<file path="src/rtl/fifo_wr_arbiter_if.sv">
// Write-port bundle between the producers, the round-robin arbiter and the FIFO.
// The arbiter owns the master modport; the producer/FIFO side uses slave.
interface fifo_wr_arbiter_if #(
   parameter int DATA_WIDTH = 8,
   parameter int NUM_REQ    = 4
);
   localparam int OW = $clog2(NUM_REQ);

   logic [NUM_REQ-1:0]            i_req;
   logic [NUM_REQ*DATA_WIDTH-1:0] i_req_data;
   logic [NUM_REQ-1:0]            o_ack;
   logic                          i_Full_Flag;
   logic                          o_wr_en;
   logic [DATA_WIDTH-1:0]         o_wr_data;
   logic [OW-1:0]                 o_owner;
   logic                          o_busy;

   modport master (
      input  i_req, i_req_data, i_Full_Flag,
      output o_ack, o_wr_en, o_wr_data, o_owner, o_busy
   );

   modport slave (
      output i_req, i_req_data, i_Full_Flag,
      input  o_ack, o_wr_en, o_wr_data, o_owner, o_busy
   );
endinterface

</file>
<file path="src/rtl/fifo_wr_arbiter.sv">
// Round-robin arbiter sharing one FIFO write port among NUM_REQ producers,
// granting bounded bursts and never writing while the FIFO is full.
module fifo_wr_arbiter #(
   parameter int DATA_WIDTH = 8,
   parameter int NUM_REQ    = 4,
   parameter int MAX_BURST  = 4
) (
   input  logic             i_clk,
   input  logic             i_RST,
   fifo_wr_arbiter_if.master bus
);
   localparam int OW = $clog2(NUM_REQ);
   localparam int BW = $clog2(MAX_BURST + 1);

   localparam logic [0:0] IDLE  = 1'b0;
   localparam logic [0:0] GRANT = 1'b1;

   logic [0:0]            state;
   logic [OW-1:0]         owner;
   logic [OW-1:0]         last_owner;
   logic [OW-1:0]         pick;
   logic [OW:0]           idx;
   logic                  found;
   logic [BW-1:0]         beat_cnt;
   logic                  transfer;
   logic                  release_now;
   logic [DATA_WIDTH-1:0] sel_data;
   logic [NUM_REQ-1:0]    ack;

   // Search upward from last_owner+1 with an explicit wrap so any NUM_REQ works.
   always_comb begin
      pick  = '0;
      found = 1'b0;
      idx   = '0;
      for (int i = 1; i <= NUM_REQ; i++) begin
         idx = {1'b0, last_owner} + (OW+1)'(i);
         if (idx >= (OW+1)'(NUM_REQ)) idx = idx - (OW+1)'(NUM_REQ);
         if (!found && bus.i_req[idx[OW-1:0]]) begin
            pick  = idx[OW-1:0];
            found = 1'b1;
         end
      end
   end

   always_comb begin
      sel_data = '0;
      for (int k = 0; k < NUM_REQ; k++) begin
         if (owner == OW'(k)) sel_data = bus.i_req_data[k*DATA_WIDTH +: DATA_WIDTH];
      end
   end

   // Reset gates the transfer so the word in flight during reset is never written.
   assign transfer    = (state == GRANT) & bus.i_req[owner] & ~bus.i_Full_Flag & ~i_RST;
   assign release_now = ~bus.i_req[owner] | (transfer & (beat_cnt == BW'(MAX_BURST - 1)));

   always_comb begin
      ack = '0;
      if (transfer) ack[owner] = 1'b1;
   end

   assign bus.o_wr_en   = transfer;
   assign bus.o_ack     = ack;
   assign bus.o_wr_data = transfer ? sel_data : '0;
   assign bus.o_owner   = owner;
   assign bus.o_busy    = (state == GRANT);

   always_ff @(posedge i_clk) begin
      if (i_RST) begin
         state      <= IDLE;
         owner      <= '0;
         last_owner <= OW'(NUM_REQ - 1);
         beat_cnt   <= '0;
      end else begin
         case (state)
            IDLE: begin
               if (|bus.i_req) begin
                  owner    <= pick;
                  beat_cnt <= '0;
                  state    <= GRANT;
               end
            end
            GRANT: begin
               if (transfer) beat_cnt <= beat_cnt + BW'(1);
               if (release_now) begin
                  state      <= IDLE;
                  last_owner <= owner;
               end
            end
            default: state <= IDLE;
         endcase
      end
   end
endmodule

</file>
<file path="src/flat_wrapper.sv">
// flat-port wrapper written by rule: the top's interface ports become plain ports
module fifo_wr_arbiter_flat 
#(
   parameter int DATA_WIDTH = 8,
   parameter int NUM_REQ    = 4,
   parameter int MAX_BURST  = 4
)
  (i_clk, i_RST, bus_i_req, bus_i_req_data, bus_i_Full_Flag, bus_o_ack, bus_o_wr_en, bus_o_wr_data, bus_o_owner, bus_o_busy);
  fifo_wr_arbiter_if #(.DATA_WIDTH(DATA_WIDTH), .NUM_REQ(NUM_REQ)) bus_i ();
  input  logic i_clk;
  input  logic i_RST;
  input wire logic [$bits(bus_i.i_req)-1:0] bus_i_req;
  input wire logic [$bits(bus_i.i_req_data)-1:0] bus_i_req_data;
  input wire logic [$bits(bus_i.i_Full_Flag)-1:0] bus_i_Full_Flag;
  output wire logic [$bits(bus_i.o_ack)-1:0] bus_o_ack;
  output wire logic [$bits(bus_i.o_wr_en)-1:0] bus_o_wr_en;
  output wire logic [$bits(bus_i.o_wr_data)-1:0] bus_o_wr_data;
  output wire logic [$bits(bus_i.o_owner)-1:0] bus_o_owner;
  output wire logic [$bits(bus_i.o_busy)-1:0] bus_o_busy;
  assign bus_i.i_req = bus_i_req;
  assign bus_i.i_req_data = bus_i_req_data;
  assign bus_i.i_Full_Flag = bus_i_Full_Flag;
  assign bus_o_ack = bus_i.o_ack;
  assign bus_o_wr_en = bus_i.o_wr_en;
  assign bus_o_wr_data = bus_i.o_wr_data;
  assign bus_o_owner = bus_i.o_owner;
  assign bus_o_busy = bus_i.o_busy;
  fifo_wr_arbiter #(.DATA_WIDTH(DATA_WIDTH), .NUM_REQ(NUM_REQ), .MAX_BURST(MAX_BURST)) u_core (.i_clk(i_clk), .i_RST(i_RST), .bus(bus_i));
endmodule
</file>
<file path="config.mk">
export PLATFORM = ihp-sg13g2
export DESIGN_NAME = fifo_wr_arbiter_flat
export DESIGN_NICKNAME = d
export VERILOG_FILES = /design/src/rtl/fifo_wr_arbiter_if.sv /design/src/rtl/fifo_wr_arbiter.sv /design/src/flat_wrapper.sv
export SDC_FILE = /design/constraint.sdc
export NUM_CORES = 1
export LEC_CHECK = 0
export BUFFER_PORTS_ARGS = -buffer_cell sg13g2_buf_2
export CAP_MARGIN = 20
export CORE_AREA = 20 20 83 86
export DETAILED_ROUTE_END_ITERATION = 10
export DIE_AREA = 0 0 103 106
export PLACE_DENSITY = 0.73
export SYNTH_ARGS = -nofsm -noshare
export SYNTH_HDL_FRONTEND = slang
export SYNTH_SLANG_ARGS = --single-unit
</file>
<file path="constraint.sdc">
create_clock -name i_clk -period 0.9 [get_ports i_clk]
set_input_delay 0.135 -clock i_clk [delete_from_list [all_inputs] [get_ports i_clk]]
set_output_delay 0.135 -clock i_clk [all_outputs]
set_load 0.02 [all_outputs]
</file>
---- Word level (Yosys, flattened, before mapping) ----
Index checks and enable logic that the tools add are counted.
storage, ports and cells
  bits in registers ....................... 8
  bits in latches ......................... 0
  RAM bits ................................ 0
  memory bits (read-only) ................. 0
  bits of input ports ..................... 39
  output and inout port bits .............. 16
  word-level logic and storage cells ...... 85
  memories ................................ 0
operators by class
  $add $sub $neg .......................... 9
  multiply operators ...................... 0
  div/mod/pow operators ................... 0
  order comparisons ....................... 10
  equality and inequality tests ........... 6
  shifts and indexed selects .............. 0
  mux-type cells .......................... 35
  bitwise logic cells ..................... 9
  reductions and logical operators ........ 12
operators by type and width
  cell                                                         count
  2-to-1 mux 8 bit                                             5
  2-to-1 mux 2 bit                                             8
  less-than comparator 2 x 3 -> 1 bit (second input constant)  5
  >= comparator 3 bit (second input constant)                  4
  2-to-1 mux 1 bit                                             11
  binary-select mux 1 bit (select 2 bit)                       5
  subtractor 2 x 1 -> 2 bit (second input constant)            4
  adder 2 x 2 -> 3 bit (second input constant)                 2
  2-to-1 mux 3 bit                                             2
  case mux 3 bit (2 select lines)                              1
  AND reduction 2 bit                                          3
  bitwise AND 1 bit                                            4
  equality test 2 bit (second input constant)                  2
  logical AND 1 bit                                            4
  2-to-1 mux 4 bit                                             1
  NOT 1 bit                                                    4
  OR reduction 4 bit                                           1
  adder 2 x 1 -> 3 bit (second input constant)                 1
  adder 2 x 3 -> 3 bit (second input constant)                 1
  adder 3 x 1 -> 3 bit (second input constant)                 1
  equality test 3 x 2 -> 1 bit (second input constant)         1
  zero test 1 bit                                              3
  demux 1 bit (select 2 bit)                                   1
  equality test 2 x 1 -> 1 bit (second input constant)         1
  other kinds (6)                                              6

---- Longest topological paths before layout ----
  depth after elaboration ................. 15
  depth in mapped cells ................... 6

---- Least setup slack after synthesis ----
Ideal clock, no wire load.
  path type ............................... register -> output
  start ................................... register u_core.owner[0], in the netlist u_core.bus.o_owner[0]
  end ..................................... output port bus_o_wr_data[0]
  data arrival time ....................... 0.991 ns
  slack ................................... -0.226 ns
  stages on the path, launching flop included .. 7
  path buffers ............................ 3
  cell sequence ........................... dfrbpq_1 buf_8 mux4_1 nand3_1 buf_4 buf_4 nor2b_1
on the way
  longest elaborated chain between the ends .. 6
  elaborated cells between the ends (all ways) .. 14
ends and longest elaborated chain
  element                                                                            RTL line                                      text
  from (decl)                                                                        fifo_wr_arbiter.sv:19                         logic [OW-1:0] owner;
  from (signal assigned)                                                             fifo_wr_arbiter.sv:77                         owner <= pick;
  binary-select mux 1 bit (select 2 bit) / zero test 2 bit (equally long branches)   fifo_wr_arbiter.sv:53, fifo_wr_arbiter.sv:48
  2-to-1 mux 1 bit (implied by the code) / 2-to-1 mux 8 bit (equally long branches)  fifo_wr_arbiter.sv:53, fifo_wr_arbiter.sv:48
  bitwise AND 1 bit / 2-to-1 mux 8 bit (equally long branches) (3 in a row)          fifo_wr_arbiter.sv:53, fifo_wr_arbiter.sv:48
  2-to-1 mux 8 bit (*)                                                               fifo_wr_arbiter.sv:63                         assign bus.o_wr_data = transfer ? sel_data : '0;
  to (decl)                                                                          flat_wrapper.sv:17                            output wire logic [$bits(bus_i.o_wr_data)-1:0] bus_o_wr_data;
Every way passes the cells marked *; elsewhere a longest branch is shown, timed or not. The select of a mux whose other input is x is not followed.

---- Worst setup path after layout ----
  start ................................... register u_core.owner[0], in the netlist u_core.bus.o_owner[0]
  end ..................................... output port bus_o_wr_data[4]
Same word-level chain as after synthesis.

==> flow_summary.toml <==
[outcome]
outcome = "finished with violations"
failed_checks = "setup timing"

[cells_and_area]
final_nets = 239
nFillCells = 168
final_util_pct = 69.8
diodes = 0
drive_above_1_share_pct = 47.7
syn2layout_area_growth_pct = 71.8
finalInstanceArea_um2 = 2630

[global_route]
grt_pass1_vias = 1057
grt_pass1_wl_um = 7460
gr-usage-all-layers_pct = 6.16
antenna_found_initial = 0
grt_start_max_net_pins = 9
grt_overflow = 0

[pwr]
powerDensity_nw_per_um2 = 490
p_seq_share_pct = 41.8
vdd_drop_max_mv = 5.70
power.switching_mw = 0.343
p_clk_share_pct = 12.7
p_leak_nw = 97.6
pwr-share-comb_pct = 45.5
intPower_mw = 0.949
swShare_pct = 26.5

[timing]
setup_violations = 18
layout_setup_ws_ns = -0.262
holdWs_ns = 0.282
drv_fanout = 0
fin_worst_skew_ns = 0.0107
maxSlewViolCount = 0
slew_headroom_pct = 91.8
fin_crit_ns = 1.16
finalHoldViolations = 0
clock.fmax_mhz = 861
rsz0062_at_grt = "true"
tightest_slew_ns = 0.207
fin_crit_sh_pct = 129

[drt]
routedWlPerCell_um = 26.1
drt_first_pass_iters = 4
drt-total-wl_um = 5200
ant_nets = 0
vias = 1097
drt_first_iter_violations = 104
drc_errors = 0
via_per_inst = 5.51

[clocking]
htreeDepth = 1
cts_tree = "done"
clock_latency_ns = 0.16
cts_hold_buffers = 0
clockBufferDepth = 2
cts_made_buffers = 3
clkTransAtPathRegs_ns = 0.06
cts-root-buf = "buf_2"
clkSinkCount = 8

[worst_setup_path]
crit_slowest_cell = "mux4_1"
crit_type = "reg -> out"
slowest_delay_ns = 0.21
path_cells = "mux4_1 > nand3_1 > buf_8 > buf_8 > nor2b_2 > buf_8"
cp.buffers_inverters = 3
cpMostUsedCell = "buf_8"
cp.required_ns = 0.76
crit_fanout = 8
path_delay_family = "buffers and inverters"
worst_ep_arrival_time_ns = 1.03
critPathLaunchType = "register"
crit_path_end_kind = "output port"

[yosys]
ys.flop_type = "dfrbpq_1"
netlist_area_um2 = 1530
synth_common_cells = "nor2b_1, mux4_1, dfrbpq_1, inv_1, nor3_1"
ys_seq_area_share_pct = 25.6
yosys.cell_count.top_type = "nor2b_1"
ys_ff_latch = 8
synth_largest_area_cell = "dfrbpq_1"
synthTopCellsByArea = "dfrbpq_1, mux4_1, nor2b_1, nor4_1, nor3_1"
avgSynthCellArea_um2 = 15.6
netlist.area_leader.share_pct = 25.6
ys_warn_count = 1
ys_types = 29
syn_inst = 98

[floorplanning]
num_tap_cells = 0
die_w_um = 103
start_util_pct = 40.6
coreArea_um2 = 3770
fp-row-count = 16
ios = 55
die_h_um = 106
dieArea_um2 = 10900

[placement]
place_area_um2 = 2310
port-buffer-count = 54
dp_hpwl_um = 4080
gp_congestion = 0.614

[hold_path]
worstHoldPathType = "in -> reg"

[flow_run]
drv_cap = 0
sequential cells by signal (all words and copies together), names as in the netlist:
signal              flops
u_core.beat_cnt         3
u_core.last_owner       2
u_core.bus.o_busy       1
u_core.bus.o_owner      2
cell type report:
type	count	area [um2]	share of cell area [%]
Tie cell	8	58.1	2.20
Inverter	7	41.7	1.58
Clock buffer	4	34.5	1.31
Timing Repair Buffer	97	996	37.8
Sequential cell	8	396	15.0
Multi-Input combinational cell	75	1110	42.1
worst register-to-register path, delay by kind of cell, from the launching register on:
kind / cells / stage delay (ns)
buffers and inverters: 3 / 0.28
flip-flops: 1 / 0.20
AO/OA/AOI/OAI: 1 / 0.06
multiplexers: 1 / 0.21
AND/OR/NAND/NOR: 2 / 0.18
metal layers:
metal	routed length [um]	share of wire, %	vias up	track usage, %
Metal5	0	0	-	0
Metal4	249	4.8	0	0
Metal3	2260	44	43	9.74
Metal2	2690	52	484	15.8
Metal1	-	-	570	-
logic make-up after synthesis:
group,Yosys count,synth area share [%]
flip-flops,8,25.6
AO/OA/AOI/OAI,13,9.11
AND/OR/NAND/NOR,51,32.2
buffers and inverters,14,7.93
other,1,0.473
multiplexers,11,24.7
worst paths after layout:
| kind | from | to | slack, ns | cells after the start |
|---|---|---|---|---|
| max | u_core.bus.o_owner[0] | bus_o_wr_data[4] | -0.26 | 6 |
| max reg2reg | u_core.bus.o_owner[0] | u_core.beat_cnt[2] | -0.13 | 7 |
| min | i_RST | u_core.bus.o_busy | 0.28 | 3 |
| min reg2reg | u_core.beat_cnt[0] | u_core.beat_cnt[0] | 0.42 | 2 |
through the flow:
stage | total power, mW | instances | setup slack [ns] | TNS, ns
final | 1.29 | 199 | -0.262 | -3.45
after global placement | 1.03 | 184 | -0.0750 | -1.05
after detailed placement | 1.05 | 184 | -0.0955 | -1.22
after floorplan | 0.880 | 105 | -0.181 | -2.09
after global routing | 1.35 | 199 | -0.319 | -4.59
after CTS | 1.23 | 192 | -0.256 | -3.44
power by group through the flow:
| stage | Clock (mW) | Sequential (mW) | Combinational, mW |
|---|---|---|---|
| 6_report | 0.164 | 0.539 | 0.588 |
| 5_1_grt | 0.182 | 0.542 | 0.628 |
| 4_1_cts | 0.168 | 0.537 | 0.527 |
| 3_5_place_dp | 0 | 0.545 | 0.500 |
| 3_3_place_gp | 0 | 0.544 | 0.488 |
| 2_1_floorplan | 0 | 0.556 | 0.324 |
cell usage in the layout, fill, tap and decap left out, types with 3 or more instances in the layout:
cell and n:
o21ai_1 3, nor3_1 4, nand4_1 3, nand2_1 5, nor2b_2 9, nor3_2 4
buf_1 31, nor2_1 3, nand2b_1 4, nor4_1 3, inv_1 5, nor4_2 4
mux4_1 9, a21oi_1 5, tiehi 8, buf_2 57, buf_8 11, dfrbpq_1 6
timing repair:
item | in CTS | in global routing
setup buffers | 4 | 7
resized for setup | 12 | 16
pin swaps | 2 | 7
setup endpoints to repair | 19 | 22
Note: power is estimated with default switching activity, not from simulation.
